## config.mk

```make
export PLATFORM = ihp-sg13g2
export DESIGN_NAME = fsmseq_tx
export DESIGN_NICKNAME = d
export VERILOG_FILES = /design/src/rtl/fsmseq_tx.sv
export SDC_FILE = /design/constraint.sdc
export NUM_CORES = 1
export LEC_CHECK = 0
export CORE_MARGIN = 20
export CORE_UTILIZATION = 36
export DETAILED_ROUTE_END_ITERATION = 10
export DONT_BUFFER_PORTS = 1
export GPL_TIMING_DRIVEN = 1
export SYNTH_ARGS = -nofsm -noshare
export SYNTH_HDL_FRONTEND = slang
export SYNTH_SLANG_ARGS = --single-unit
export TNS_END_PERCENT = 50
```

## constraint.sdc

```tcl
create_clock -name clk -period 2.2 [get_ports clk]
set_input_delay 0.33 -clock clk [delete_from_list [all_inputs] [get_ports clk]]
set_output_delay 0.33 -clock clk [all_outputs]
set_load 0.1 [all_outputs]
```

## src/rtl/fsmseq_tx.sv

```systemverilog
// Serial frame transmitter: sends preamble 1101 then the payload MSB first,
// then waits for an acknowledge with timeout and bounded retransmission.
module fsmseq_tx #(
  parameter int unsigned PAYLOAD_W   = 4,
  parameter int unsigned ACK_TIMEOUT = 8,
  parameter int unsigned MAX_RETRY   = 2
) (
  input  logic                 clk,
  input  logic                 reset,
  input  logic                 in_valid,
  output logic                 in_ready,
  input  logic [PAYLOAD_W-1:0] in_data,
  input  logic                 ack,
  output logic                 data_out,
  output logic                 busy,
  output logic                 done,
  output logic                 err
);

  localparam int unsigned CW = (PAYLOAD_W > 4) ? $clog2(PAYLOAD_W) : 2;
  localparam logic [3:0] PREAMBLE = 4'b1101;

  typedef enum logic [1:0] {IDLE, PRE, PAY, WAIT_ACK} state_t;

  state_t                 state_q, state_d;
  logic [CW-1:0]          cnt_q, cnt_d;
  logic [7:0]             wait_q, wait_d;
  logic [2:0]             retry_q, retry_d;
  logic [PAYLOAD_W-1:0]   pay_q, pay_d;
  logic                   dout_q, dout_d;
  logic                   done_q, done_d;
  logic                   err_q, err_d;
  logic [CW-1:0]          pay_idx;

  always_comb begin
    state_d = state_q;
    cnt_d   = cnt_q;
    wait_d  = wait_q;
    retry_d = retry_q;
    pay_d   = pay_q;
    done_d  = 1'b0;
    err_d   = 1'b0;
    unique case (state_q)
      IDLE: begin
        if (in_valid) begin
          state_d = PRE;
          cnt_d   = '0;
          retry_d = '0;
          pay_d   = in_data;
        end
      end
      PRE: begin
        if (cnt_q == CW'(3)) begin
          state_d = PAY;
          cnt_d   = '0;
        end else begin
          cnt_d = cnt_q + 1'b1;
        end
      end
      PAY: begin
        if (cnt_q == CW'(PAYLOAD_W - 1)) begin
          state_d = WAIT_ACK;
          cnt_d   = '0;
          wait_d  = 8'd1;
        end else begin
          cnt_d = cnt_q + 1'b1;
        end
      end
      WAIT_ACK: begin
        // ack takes priority over a timeout on the same edge
        if (ack) begin
          state_d = IDLE;
          done_d  = 1'b1;
        end else if (wait_q == 8'(ACK_TIMEOUT)) begin
          if (retry_q < 3'(MAX_RETRY)) begin
            retry_d = retry_q + 1'b1;
            state_d = PRE;
            cnt_d   = '0;
          end else begin
            state_d = IDLE;
            err_d   = 1'b1;
          end
        end else begin
          wait_d = wait_q + 1'b1;
        end
      end
      default: state_d = IDLE;
    endcase

    // The line is registered, so the bit is chosen from the state being entered.
    pay_idx = CW'(PAYLOAD_W - 1) - cnt_d;
    dout_d  = 1'b0;
    unique case (state_d)
      PRE:     dout_d = PREAMBLE[2'd3 - cnt_d[1:0]];
      PAY:     dout_d = pay_d[pay_idx];
      default: dout_d = 1'b0;
    endcase
  end

  always_ff @(posedge clk) begin
    if (reset) begin
      state_q <= IDLE;
      cnt_q   <= '0;
      wait_q  <= '0;
      retry_q <= '0;
      pay_q   <= '0;
      dout_q  <= 1'b0;
      done_q  <= 1'b0;
      err_q   <= 1'b0;
    end else begin
      state_q <= state_d;
      cnt_q   <= cnt_d;
      wait_q  <= wait_d;
      retry_q <= retry_d;
      pay_q   <= pay_d;
      dout_q  <= dout_d;
      done_q  <= done_d;
      err_q   <= err_d;
    end
  end

  assign in_ready = (state_q == IDLE);
  assign busy     = (state_q != IDLE);
  assign data_out = dout_q;
  assign done     = done_q;
  assign err      = err_q;

endmodule
```

==> impl_summary.md, run 1 <==
Timing
The number of max-slew violations in the final report was 0. The minimum setup slack in the final design is 0.758 ns. The sum of negative setup slack is 0 ns. Setup violations remaining at the end of the flow were counted as 0. Setup repair after global routing left no endpoint under its margin.

The max-fanout violation count came to 0. The worst-case clock skew is 0.00554 ns. At the pin with the least slew margin, the transition time is 0.426 ns. Subtracting the final worst setup slack from the clock period gives 1.44 ns. Static timing analysis puts the maximum clock frequency at 693 MHz.

The final critical-path share of the clock period is 65.6%. The worst pin sits at a relative slew slack of 83.0%. The final-report hold violation count is 0.

Synth
The synthesized-area fraction occupied by and/or/nand/nor cells is 29.6%. The number of unique standard cell types used by synthesis is 31. The mean post-synth cell area is 15.0 um2. After synthesis the cells add up to 2410 um2.

Synthesis produced 161 cells. After synthesis, flip-flops and latches occupy 44.6% of the total area. The number of warning messages in the yosys log is 1. The portion of synthesized area spent on multiplexers is 2.25%. Yosys attributes the largest share of cell area to sg13g2_dfrbpq_1 (45%), sg13g2_nor2_1 (5.1%), sg13g2_a21oi_1 (4.9%). The share of the synthesized area in compound gates (AO/OA/AOI/OAI) is 15.1%. The combinational family with the most area after synthesis is simple AND/OR/NAND/NOR gates. Summing the areas of all xor and xnor instances in the mapped netlist gives 0.601% of the synthesized area.

In this run the biggest area consumer among cell types represents 44.6% of the synthesized area. The flip-flop and latch count after synthesis is 22. The biggest area consumer among synthesized cells is sg13g2_dfrbpq_1.

Setup path
The data arrival time of the worst path is 1.52 ns. The category of the worst setup path launch point is a flop. The critical register-to-register path startpoint is state_q[1]$_SDFF_PP0_. STA puts the critical path data required time at 2.27 ns. The buffer and inverter count on the worst path is 1. The worst-case register-to-register setup slack is 0.76 ns. The slowest stage of the critical path belongs to the cell sg13g2_a22oi_1. The path type of the worst setup path is flop to flop.

The number of cells on the worst reg-to-reg path is 7. The capture point of the worst path is data_out$_SDFF_PP0_. The most critical setup path has its startpoint at state_q[1]$_SDFF_PP0_. The signal on the critical path passes through or2_1 -> inv_8 -> nand2_2 -> a22oi_1 -> mux2_1 -> nand4_1 -> a21oi_1. The largest single stage delay on the critical path is 0.28 ns. The kind of capture point of the worst setup path is a flop. Of all nets on the critical path, the largest fanout is 8.

On the critical path the largest part of the delay comes from simple AND/OR/NAND/NOR gates. In this run the critical register-to-register path is captured at data_out$_SDFF_PP0_. The number of cells on the critical path is 7.

Pwr
The largest vdd supply drop is 2.31 mV. The power density over the cells is 304 nW/um2. The static power due to leakage is 229 nW.

Route
In this run, the number of DRC markers left after iteration 0 of detailed routing was 112. The routed length per placed instance is 21.6 um. After detailed routing, the total wire length is 4.02 mm. In this run the remaining antenna-violating nets after routing total 0. The detail-routed via count per cell is 6.20. The number of iterations in the first detailed-routing pass is 4.

The vias after detailed routing is 1,154. For this run, design rule violations remaining after detail routing come to 0.

Clock tree
Counting along the longest clock path gives a buffer depth of 2. TritonCTS built the clock tree. In this run the number of H-tree levels came out at 2. The clock slew at the register clock pins of the worst setup and hold paths is 0.05 ns. For this design, the CTS-stage hold fixing added 0 buffers. The post-cts sizing count is 0.

The later pin in the worst-skew pair is clocked with a latency of 0.19 ns. Post-CTS timing repair inserted 0 buffers for setup. The root buffer cell is sg13g2_buf_4. The CTS buffer count is 5. Clock tree synthesis found a total of 22 sinks.

Die
For this configuration, the core starts out at a cell density of 39.1%. The initialized floorplan defines 20 standard-cell rows. The area enclosed by the die boundary is 14,900 um2. The die is 122 um tall. Measured along the x axis, the die boundary spans 122 um. During tapcell insertion the tool placed 0 well taps. The top-level I/O count is 13. The core region is 6170 um2.

GRT
For this run the aggregate overflow at the end of global routing stands at 0. The first global-routing pass estimated 6.78 mm of wire. Entering global routing, the biggest net connects 25 pins. The total routing resource utilization after global routing is 4.22%. The via count of the first global-routing pass is 1,143. The initial antenna violation count is 0.

Layout
The net count of the finished layout is 194. The repair_antennas step left the layout with diodes totalling 0. The number of fill cells is 395. The share of final-layout standard cells stronger than drive strength 1 is 5.91%. From synthesis to final layout, the design area changed by 6.99%.

Hold path
The path class of the tightest hold or removal check is input port to flop.

Placement
The number of buffer cells added on primary ports is 0. The worst setup timing slack at the placement stage is 0.790 ns. At the end of routability-driven placement, the weighted congestion stood at 0.491. The sum of net half-perimeters after detailed placement is 3.08 mm.

Job
The number of maximum-capacitance violations is 0.

Run status
The run finished with clean final reports.
-- power breakdown --
| part | switching [mW] | total [mW] | internal (mW) |
|---|---|---|---|
| logic | 0.0347 | 0.0478 | 0.0130 |
| registers | 0.00931 | 0.559 | 0.549 |
| clock network | 0.0911 | 0.178 | 0.0865 |
| total | 0.135 | 0.784 | 0.649 |
-- cells in the mapped netlist --
cell             count
sg13g2_nand2_1      16
sg13g2_and4_1        2
sg13g2_tiehi         1
sg13g2_nor4_1        5
sg13g2_a221oi_1      1
sg13g2_nand3_1       5
sg13g2_nand2_2       2
sg13g2_or2_1         4
sg13g2_mux2_1        3
sg13g2_and3_1        3
sg13g2_nor4_2        1
sg13g2_buf_1         3
sg13g2_inv_1        11
sg13g2_nor2_1       17
sg13g2_xnor2_1       1
sg13g2_nor3_1        5
sg13g2_and2_1        3
sg13g2_nand2b_1      2
sg13g2_dfrbpq_1     22
sg13g2_a21oi_2       1
sg13g2_nor2b_1       6
sg13g2_nor3_2        1
sg13g2_buf_4         4
sg13g2_nand3b_1      1
sg13g2_inv_8         1
sg13g2_a21oi_1      13
sg13g2_a21o_1        5
sg13g2_buf_8         1
sg13g2_nand4_1       5
sg13g2_a22oi_1       5
sg13g2_o21ai_1      11
-- cell type report --
| class | instances | area, um2 | area share [%] |
|---|---|---|---|
| timing repair buffer | 5 | 36.3 | 1.40 |
| sequential | 22 | 1080 | 41.7 |
| clock inverter | 2 | 10.9 | 0.421 |
| multi-input combinational | 118 | 1150 | 44.5 |
| inverter | 12 | 78.0 | 3.02 |
| tie | 22 | 160 | 6.18 |
| clock buffer | 5 | 72.6 | 2.81 |
-- stage by stage --
step / std cells / utilization [%] / power [mW] / cell area, um2 / hold WS [ns]
finish: 186 / 41.9 / 0.784 / 2580 / 0.186
global route: 186 / 41.9 / 0.815 / 2580 / 0.189
CTS: 186 / 41.9 / 0.789 / 2580 / 0.189
detailed placement: 179 / 40.5 / 0.613 / 2500 / 0.284
global placement: 179 / 40.5 / 0.611 / 2500 / 0.274
floorplan: 182 / - / 0.610 / 2570 / 0.262
-- how the worst min path moves through the flow --
stage	startpoint	end	slack (ns)	depth (start not counted)
2_1_floorplan	retry_q[2]$_SDFFE_PP0P_	retry_q[2]$_SDFFE_PP0P_	0.26	2
3_3_place_gp	retry_q[2]$_SDFFE_PP0P_	retry_q[2]$_SDFFE_PP0P_	0.27	2
3_5_place_dp	retry_q[2]$_SDFFE_PP0P_	retry_q[2]$_SDFFE_PP0P_	0.28	2
4_1_cts	reset	cnt_q[1]$_SDFF_PP0_	0.19	1
5_1_grt	reset	wait_q[2]$_SDFFE_PP0P_	0.19	1
6_report	reset	cnt_q[1]$_SDFF_PP0_	0.19	1
-- worst register-to-register path: stages, from the launching register on --
cell and delay (ns):
sg13g2_dfrbpq_1 0.25, sg13g2_or2_1 0.22, sg13g2_inv_8 0.10, sg13g2_nand2_2 0.08
sg13g2_a22oi_1 0.28, sg13g2_mux2_1 0.19, sg13g2_nand4_1 0.11, sg13g2_a21oi_1 0.09
-- flip-flops by register name, indices dropped and copies added, names as in the netlist --
| register | flops |
|---|---|
| pay_q | 4 |
| done | 1 |
| cnt_q | 2 |
| retry_q | 3 |
| wait_q | 8 |
| data_out | 1 |
| state_q | 2 |
| err | 1 |
-- layout by cell type, fill, tap and decap left out, types with 3 or more instances in the layout --
| cell type | Yosys | routed |
|---|---|---|
| sg13g2_mux2_1 | 3 | 3 |
| sg13g2_nor3_1 | 5 | 5 |
| sg13g2_a21o_1 | 5 | 5 |
| sg13g2_and2_1 | 3 | 3 |
| sg13g2_nand4_1 | 5 | 5 |
| sg13g2_o21ai_1 | 11 | 11 |
| sg13g2_nor2_1 | 17 | 17 |
| sg13g2_a21oi_1 | 13 | 13 |
| sg13g2_and3_1 | 3 | 3 |
| sg13g2_nor2b_1 | 6 | 6 |
| sg13g2_inv_1 | 11 | 13 |
| sg13g2_a22oi_1 | 5 | 5 |
| sg13g2_nor4_1 | 5 | 5 |
| sg13g2_buf_1 | 3 | 5 |
| sg13g2_dfrbpq_1 | 22 | 22 |
| sg13g2_buf_4 | 4 | 5 |
| sg13g2_or2_1 | 4 | 4 |
| sg13g2_nand2_1 | 16 | 16 |
| sg13g2_tiehi | 1 | 22 |
| sg13g2_nand3_1 | 5 | 5 |
-- cells by family after synthesis --
| family | Yosys count |
|---|---|
| multiplexers | 3 |
| buffers and inverters | 20 |
| AO/OA/AOI/OAI | 36 |
| other | 1 |
| AND/OR/NAND/NOR | 78 |
| XOR/XNOR | 1 |
| flip-flops | 22 |
-- routing by layer --
layer | global-route usage (%) | wire [um] | vias to the layer above | share of wire, %
Metal1 | - | - | 601 | -
Metal2 | 11.3 | 2130 | 512 | 53
Metal3 | 6.23 | 1720 | 41 | 43
Metal4 | 0 | 165 | 0 | 4.1
Metal5 | 0 | 0 | - | 0
Power figures use the tool's default switching activity.
==> run 2: changes to the inputs <==
==> constraint.sdc (replaced) <==
create_clock -name clk -period 1.4 [get_ports clk]
set_input_delay 0.21 -clock clk [delete_from_list [all_inputs] [get_ports clk]]
set_output_delay 0.21 -clock clk [all_outputs]
set_load 0.1 [all_outputs]
==> run 2 against run 1 <==
Wire length grew 9.8%. Non-clock buffer count grew 7. Sequential power grew 57%. Flip-flop and latch count is the same. Utilization grew 0.94 points. Critical path type unchanged. Critical endpoint unchanged. Largest cell class unchanged. Largest power group unchanged. Highest routed layer unchanged.
==> impl_summary.md, run 2 (synthesized netlist as in run 1, its figures left out) <==
Timing
The worst-case clock skew was 0.00286 ns (-0.00267 ns). The sum of negative setup slack was 0 ns (unchanged). The maximum frequency from static timing analysis is 760 MHz (+9.7%). The worst-case headroom to the max-slew limit was 83.3% (+0.31 points). The final critical-path share of the clock period is 93.9% (+28 points). The setup violation total in the final timing report was 0 (unchanged).

The slew at the pin closest to its max-slew limit is 0.418 ns (-0.00779 ns). The number of max-slew violations in the final report is 0 (unchanged). Setup repair after global routing left no endpoint under its margin. The max-fanout violation count is 0 (unchanged). The final-report hold violation count is 0 (unchanged). The hold slack is 0.0686 ns (-0.118 ns). The minimum clock period after layout was 1.32 ns (-0.127 ns).

Die
The area enclosed by the die boundary is 14,900 um2 (unchanged). The number of well-tap cells placed is 0 (unchanged). The width of the die is 122 um (unchanged). The starting density of the core came to 39.1% (unchanged). The top-level I/O count is 13 (unchanged). The standard-cell row count is 20 (unchanged). The core region area came to 6170 um2 (unchanged). The vertical die dimension is 122 um (unchanged).

Setup path
The data arrival time of the worst path is 1.38 ns (-0.14 ns). The kind of capture point of the worst setup path is a flop. STA classifies the critical path startpoint as a flop. The maximum fanout count along the critical path came to 4 (-4). The worst endpoint required time is 1.47 ns (-0.80 ns). The critical path is of the flop to flop type.

Run status
The flow ran to the end, and the final reports show no timing, DRC or antenna violations.

Route
The detailed-route DRC error count is 0 (unchanged). The violation count after the first detailed-route iteration was 123 (+9.8%). The routed length on Metal2 is 2.21 mm (+3.9%). The detail-routed via count per cell was 6.19 (-0.29%).

The Metal4 wire length is 324 um (+96%). The count of nets left with antenna violations after detail routing is 0 (unchanged). The vias after detailed routing is 1,194 (+3.5%). The detailed-route wire length is 4.41 mm (+9.8%). The routed length per placed instance is 22.9 um (+5.8%). The Metal3 layer wire length in the routed design came to 1.87 mm (+8.9%).

The number of iterations in the first detailed-routing pass came to 4 (unchanged).

Layout
The largest register by flop count is wait_q. The number of fill cells is 401 (+1.5%). The flip-flop count of the largest register after layout is 8 (unchanged). The share of final-layout standard cells stronger than drive strength 1 is 7.77% (+1.9 points).

Leaving out fill and tap cells, the most frequent cell in the layout is sg13g2_tiehi. The number of nets at the end of the flow is 201 (+3.6%). The largest registers in the layout are wait_q: 8 flops, pay_q: 4 flops, retry_q: 3 flops. The area growth from synthesis to layout is 9.39%.

The library cells used most frequently in the layout, excluding fill and tap cells, are sg13g2_tiehi (22), sg13g2_dfrbpq_1 (21), sg13g2_nor2_1 (17), sg13g2_nand2_1 (16). The total inserted antenna cells is 0 (unchanged). The non-filler instance count after layout is 193 (+3.8%).

Clock tree
The clock latency reported for the late side of the worst-skew pair is 0.19 ns (about the same). The hold buffer count at CTS was 0 (unchanged). The clock slew at the register clock pins of the worst setup and hold paths was 0.05 ns (about the same). The root buffer cell is sg13g2_buf_4. The clock sink total is 22 (unchanged).

The largest buffer count on any clock path is 2 (unchanged). The number of levels the H-tree was split into came to 2 (unchanged). The CTS buffer count is 5 (unchanged). The clock tree from TritonCTS is built.

GRT
The largest net degree at the start of global routing was 25 (unchanged). The via count of the first global-routing pass was 1,175 (+2.8%). The sum of overflow across all layers after global routing came to 0 (unchanged). The total routing resource utilization after global routing is 4.32% (+0.11 points).

The initial antenna violation count was 0 (unchanged). The first-pass GRT wire length is 6.95 mm (+2.6%).

Hold path
The class of the tightest hold or removal check is input port to flop.

Job
The number of maximum-capacitance violations is 0 (unchanged).

Placement
The cell count after placement was 184 (+2.8%). The routability congestion estimate is 0.463 (-5.6%). The number of buffer cells added on primary ports is 0 (unchanged). The sum of net half-perimeters after detailed placement is 3.25 mm (+5.5%).

Pwr
The overall power consumption came to 1.24 mW (+58%). The static power due to leakage came to 225 nW (-2.0%). The power density over the cells is 470 nW/um2 (+55%). The largest vdd supply drop was 4.11 mV (+78%).
[run 2: cell count changes in the layout (fill, tap and decap cells not counted)]
cell             change
sg13g2_buf_1         +4
sg13g2_dfrbpq_2      +1
sg13g2_buf_2         +3
sg13g2_dfrbpq_1      -1
[run 2: metrics by stage]
stage | instance area (um2) | worst slack, ns | utilization [%]
floorplan | 2570 | 0.148 | -
global route | 2640 | 0.0241 | 42.8
global placement | 2540 | 0.137 | 41.2
CTS | 2620 | 0.0189 | 42.5
detailed placement | 2540 | 0.0323 | 41.2
finish | 2640 | 0.0848 | 42.8
[run 2: critical path: stages, from the launching register on]
cell and delay, ns:
sg13g2_dfrbpq_1 0.21, sg13g2_nor4_2 0.21, sg13g2_and3_1 0.19, sg13g2_a22oi_1 0.12, sg13g2_buf_1 0.11, sg13g2_mux2_1 0.13, sg13g2_nand4_1 0.13, sg13g2_a21oi_1 0.10
[run 2: power by group]
group	internal, mW	switching [mW]	total, mW
Sequential	0.864	0.0157	0.879
Clock	0.136	0.144	0.281
Combinational	0.0240	0.0564	0.0804
Total	1.02	0.216	1.24
[run 2: layout make-up]
class	instances	area [um2]	share of cell area, %
clock buffer	5	72.6	2.75
clock inverter	2	10.9	0.412
inverter	12	78.0	2.95
multi-input combinational	118	1150	43.5
sequential	22	1080	40.9
tie	22	160	6.04
timing repair buffer	12	92.5	3.50
[run 2: final timing paths]
path | startpoint | end | slack [ns] | depth (start not counted)
setup / recovery | wait_q[7]$_SDFFE_PP0P_ | data_out$_SDFF_PP0_ | 0.08 | 7
hold / removal | reset | wait_q[7]$_SDFFE_PP0P_ | 0.07 | 1
setup reg to reg | wait_q[7]$_SDFFE_PP0P_ | data_out$_SDFF_PP0_ | 0.08 | 7
hold reg to reg | retry_q[2]$_SDFFE_PP0P_ | retry_q[2]$_SDFFE_PP0P_ | 0.30 | 2
[run 2: routing by layer]
| metal | part of all wire [%] | GRT usage, % |
|---|---|---|
| Metal3 | 42 | 6.78 |
| Metal2 | 50 | 10.8 |
| Metal5 | 0 | 0 |
| Metal4 | 7.3 | 0.195 |
[run 2: repair_timing]
action                     in CTS  in global routing
gates resized for setup         0                  2
hold endpoints to repair        0                  0
setup endpoints to repair       0                  4
setup buffers                   0                  2
==> run 3: changes to the inputs <==
--- a/config.mk
+++ b/config.mk
@@ -5,6 +5,7 @@
 export SDC_FILE = /design/constraint.sdc
 export NUM_CORES = 1
 export LEC_CHECK = 0
+export ABC_AREA = 1
 export CORE_MARGIN = 20
 export CORE_UTILIZATION = 36
 export DETAILED_ROUTE_END_ITERATION = 10
==> run 3 against run 2 <==
Setup slack improved by 0.14 ns. Largest cell class is now flip-flops and latches. Critical path type unchanged. Sequential share of layout area increased by 3.3 points. Largest power group unchanged. Fmax rose by 12%. Clock-buffer cell count unchanged. Critical path depth increased by 3. Critical endpoint unchanged. Die area down 6.3%. Wire length is 25% lower. Utilization grew 0.91 points. Hold slack better by 0.0056 ns. Register-to-register slack gained 0.14 ns.
==> impl_summary.md, run 3 <==
Run status
The run finished with clean final reports.

Placement
The routability congestion estimate is 0.474 (+2.4%). The post-detailed-placement cell area came to 2360 um2 (-7.1%). The worst setup timing slack at the placement stage came to 0.233 ns (+0.201 ns). The sum of net half-perimeters after detailed placement is 2.65 mm (-18%). The number of buffer cells added on primary ports came to 0 (unchanged).

Layout
The sequential cell area in the final layout was 1080 um2 (-0.17%). The utilization after layout is 43.7% (+0.91 points). The number of nets at the end of the flow came to 187 (-7.0%). The footprint of the multi-input gates is 953 um2 (-17%). The flip-flop count of the largest register after layout was 8 (unchanged). The area of all placed cells without fillers was 2440 um2 (-7.6%).

The total inserted antenna cells is 0 (unchanged). The number of fill cells is 364 (-9.2%). The largest register by flop count is wait_q. The top cell types in the final layout, fill and taps aside, are sg13g2_dfrbpq_1 (22), sg13g2_tiehi (22), sg13g2_inv_1 (20), sg13g2_nand2_1 (14), sg13g2_nor2_1 (14). The largest registers in the layout are wait_q: 8 flops, pay_q: 4 flops, retry_q: 3 flops. Relative to the synthesized area, the layout overhead comes to 11.5%. The share of final-layout standard cells stronger than drive strength 1 is 19.0% (+11 points).

Clock tree
The number of buffers added for setup after CTS is 0 (unchanged). The CTS buffer count is 5 (unchanged). The clock sink total is 22 (unchanged). The hold buffer count at CTS is 0 (unchanged). The post-cts sizing count is 0 (unchanged).

The clock slew at the register clock pins of the worst setup and hold paths is 0.04 ns (about the same). The largest buffer count on any clock path came to 2 (unchanged). The number of levels the H-tree was split into is 2 (unchanged). The clock latency reported for the late side of the worst-skew pair is 0.19 ns (about the same). The cell sitting at the root of the clock tree is a sg13g2_buf_4.

The clock tree from TritonCTS is built.

Setup path
The critical path's largest stage delay came to 0.23 ns (+0.02 ns). The maximum fanout count along the critical path came to 6 (+2). The path type of the worst setup path is flop to flop. The worst endpoint required time came to 1.47 ns (about the same). The buffer and inverter count on the worst path is 2 (+1). The data arrival time of the worst path is 1.24 ns (-0.14 ns). The kind of cell with the highest combined delay along the critical path is simple AND/OR/NAND/NOR gates. The category of the worst setup path launch point is a flop. Walking the worst path, the cells encountered are nand2_2 -> nor2_2 -> inv_2 -> o21ai_1 -> inv_1 -> nor2_2 -> nand2b_2 -> nand3b_1 -> nand2_1 -> a21oi_1. The cell that appears most often on the critical path is sg13g2_nor2_2.

The kind of capture point of the worst setup path is a flop. The slowest stage of the critical path is the sg13g2_dfrbpq_1 cell.

Route
The Metal3 layer wire length in the routed design came to 1.51 mm (-19%). The routed length on Metal2 is 1.73 mm (-22%). The vias after detailed routing is 966 (-19%).

The violation count after the first detailed-route iteration came to 50 (-59%). The routed length per placed instance was 18.4 um (-20%). The detailed-route DRC error count came to 0 (unchanged). The detailed-route wire length is 3.29 mm (-25%).

The Metal4 wire length is 41 um (-87%). The number of iterations in the first detailed-routing pass is 4 (unchanged). The count of nets left with antenna violations after detail routing is 0 (unchanged). The detail-routed via count per cell is 5.40 (-13%).

Synth
The share of the synthesized area in the top cell type was 49.2% (+4.6 points). After synthesis, the cell types taking the most area are sg13g2_dfrbpq_1 (49%), sg13g2_nor2_2 (5.5%), sg13g2_a21oi_1 (5.4%). The commonest cells after synthesis are sg13g2_dfrbpq_1 (22), sg13g2_inv_1 (18), sg13g2_nand2_1 (14), sg13g2_nor2_1 (14), sg13g2_a21oi_1 (13). The number of unique standard cell types used by synthesis is 22 (-29%). The gate count of the mapped netlist is 149 (-7.5%). The most instantiated library cell after synthesis is sg13g2_dfrbpq_1.

The flip-flop and latch count after synthesis is 22 (unchanged). The number of warning messages in the yosys log is 1 (unchanged). The sequential area share after synthesis is 49.2% (+4.6 points).

The mean post-synth cell area is 14.7 um2 (-2.0%). The summed instance area of the synthesized netlist is 2190 um2 (-9.3%). The biggest area contributor in the post-synthesis netlist is sg13g2_dfrbpq_1.

The predominant post-synthesis flop cell is sg13g2_dfrbpq_1.

Die
The core region area is 5580 um2 (-9.5%). The starting density of the core is 39.2% (+0.067 points). The width of the die is 118 um (-3.2%). The area enclosed by the die boundary came to 13,900 um2 (-6.3%). The standard-cell row count was 19 (-5.0%). The vertical die dimension is 118 um (-3.2%). The top-level I/O count was 13 (unchanged). The number of well-tap cells placed came to 0 (unchanged).

GRT
The sum of overflow across all layers after global routing is 0 (unchanged). The via count of the first global-routing pass is 995 (-15%). The Metal3 usage is 5.91% (-0.87 points).

The global routing's busiest layer is Metal2. The Metal4 demand-to-capacity share in global routing was 0% (-0.20 points). The largest net degree at the start of global routing is 19 (-24%). The Metal2 demand-to-capacity share in global routing is 9.11% (-1.7 points).

The first-pass GRT wire length is 5.58 mm (-20%). The initial antenna violation count came to 0 (unchanged). The total routing resource utilization after global routing was 3.65% (-0.67 points).

Timing
The maximum frequency from static timing analysis is 854 MHz (+12%). The hold slack was 0.0742 ns (+0.00556 ns). The final-report hold violation count is 0 (unchanged). The minimum setup slack in the final design is 0.229 ns (+0.144 ns). The setup violation total in the final timing report is 0 (unchanged). Setup repair after global routing left no endpoint under its margin. The final critical-path share of the clock period came to 83.6% (-10 points).

The number of max-slew violations in the final report is 0 (unchanged). The sum of negative setup slack is 0 ns (unchanged). The worst-case clock skew was 0.00260 ns (-0.000260 ns). The slew at the pin closest to its max-slew limit is 0.420 ns (+0.00229 ns).

The max-fanout violation count is 0 (unchanged). The worst-case headroom to the max-slew limit is 83.2% (-0.091 points). The minimum clock period after layout is 1.17 ns (-0.144 ns).

Hold path
The class of the tightest hold or removal check is input port to flop.

Pwr
The static power due to leakage is 202 nW (-10%). The largest vdd supply drop is 2.79 mV (-32%). The power density over the cells was 513 nW/um2 (+9.4%).

Job
The number of maximum-capacitance violations is 0 (unchanged).
[run 3: final timing paths]
kind,startpoint,end,slack (ns),depth (start not counted)
worst max-delay path,state_q[1]$_SDFF_PP0_,data_out$_SDFF_PP0_,0.23,10
worst min-delay path,reset,state_q[0]$_SDFF_PP0_,0.07,1
worst max register to register,state_q[1]$_SDFF_PP0_,data_out$_SDFF_PP0_,0.23,10
worst min register to register,retry_q[2]$_SDFFE_PP0P_,retry_q[2]$_SDFFE_PP0P_,0.29,1
[run 3: area by class of cell]
type	count	area share (%)
flip-flops and latches	22	44.1
clock buffers	5	2.97
inverters	23	5.65
repair buffers	4	1.26
clock inverters	2	0.446
multi-input cells	101	39.0
tie cells	22	6.54
[run 3: metal layers]
| metal | up-vias | part of all wire, % |
|---|---|---|
| Metal1 | 536 | - |
| Metal2 | 422 | 53 |
| Metal3 | 8 | 46 |
| Metal4 | 0 | 1.2 |
| Metal5 | - | 0 |
[run 3: where the power goes]
group	internal, mW	switching, mW
clock network	0.136	0.137
registers	0.871	0.0154
logic	0.0299	0.0640
[run 3: kinds of logic (layout without fill, tap and decap cells)]
logic type / after synthesis / after routing / synth area share [%]
simple gates: 73 / 73 / 30.9
compound gates: 28 / 28 / 12.6
other cells: 1 / 22 / 0.331
buf+inv: 25 / 34 / 6.96
flops: 22 / 22 / 49.2
[run 3: metrics by stage]
stage / power, mW / std cells
finish: 1.25 / 179
CTS: 1.26 / 179
global route: 1.30 / 179
floorplan: 0.978 / 170
global placement: 0.989 / 172
detailed placement: 0.991 / 172
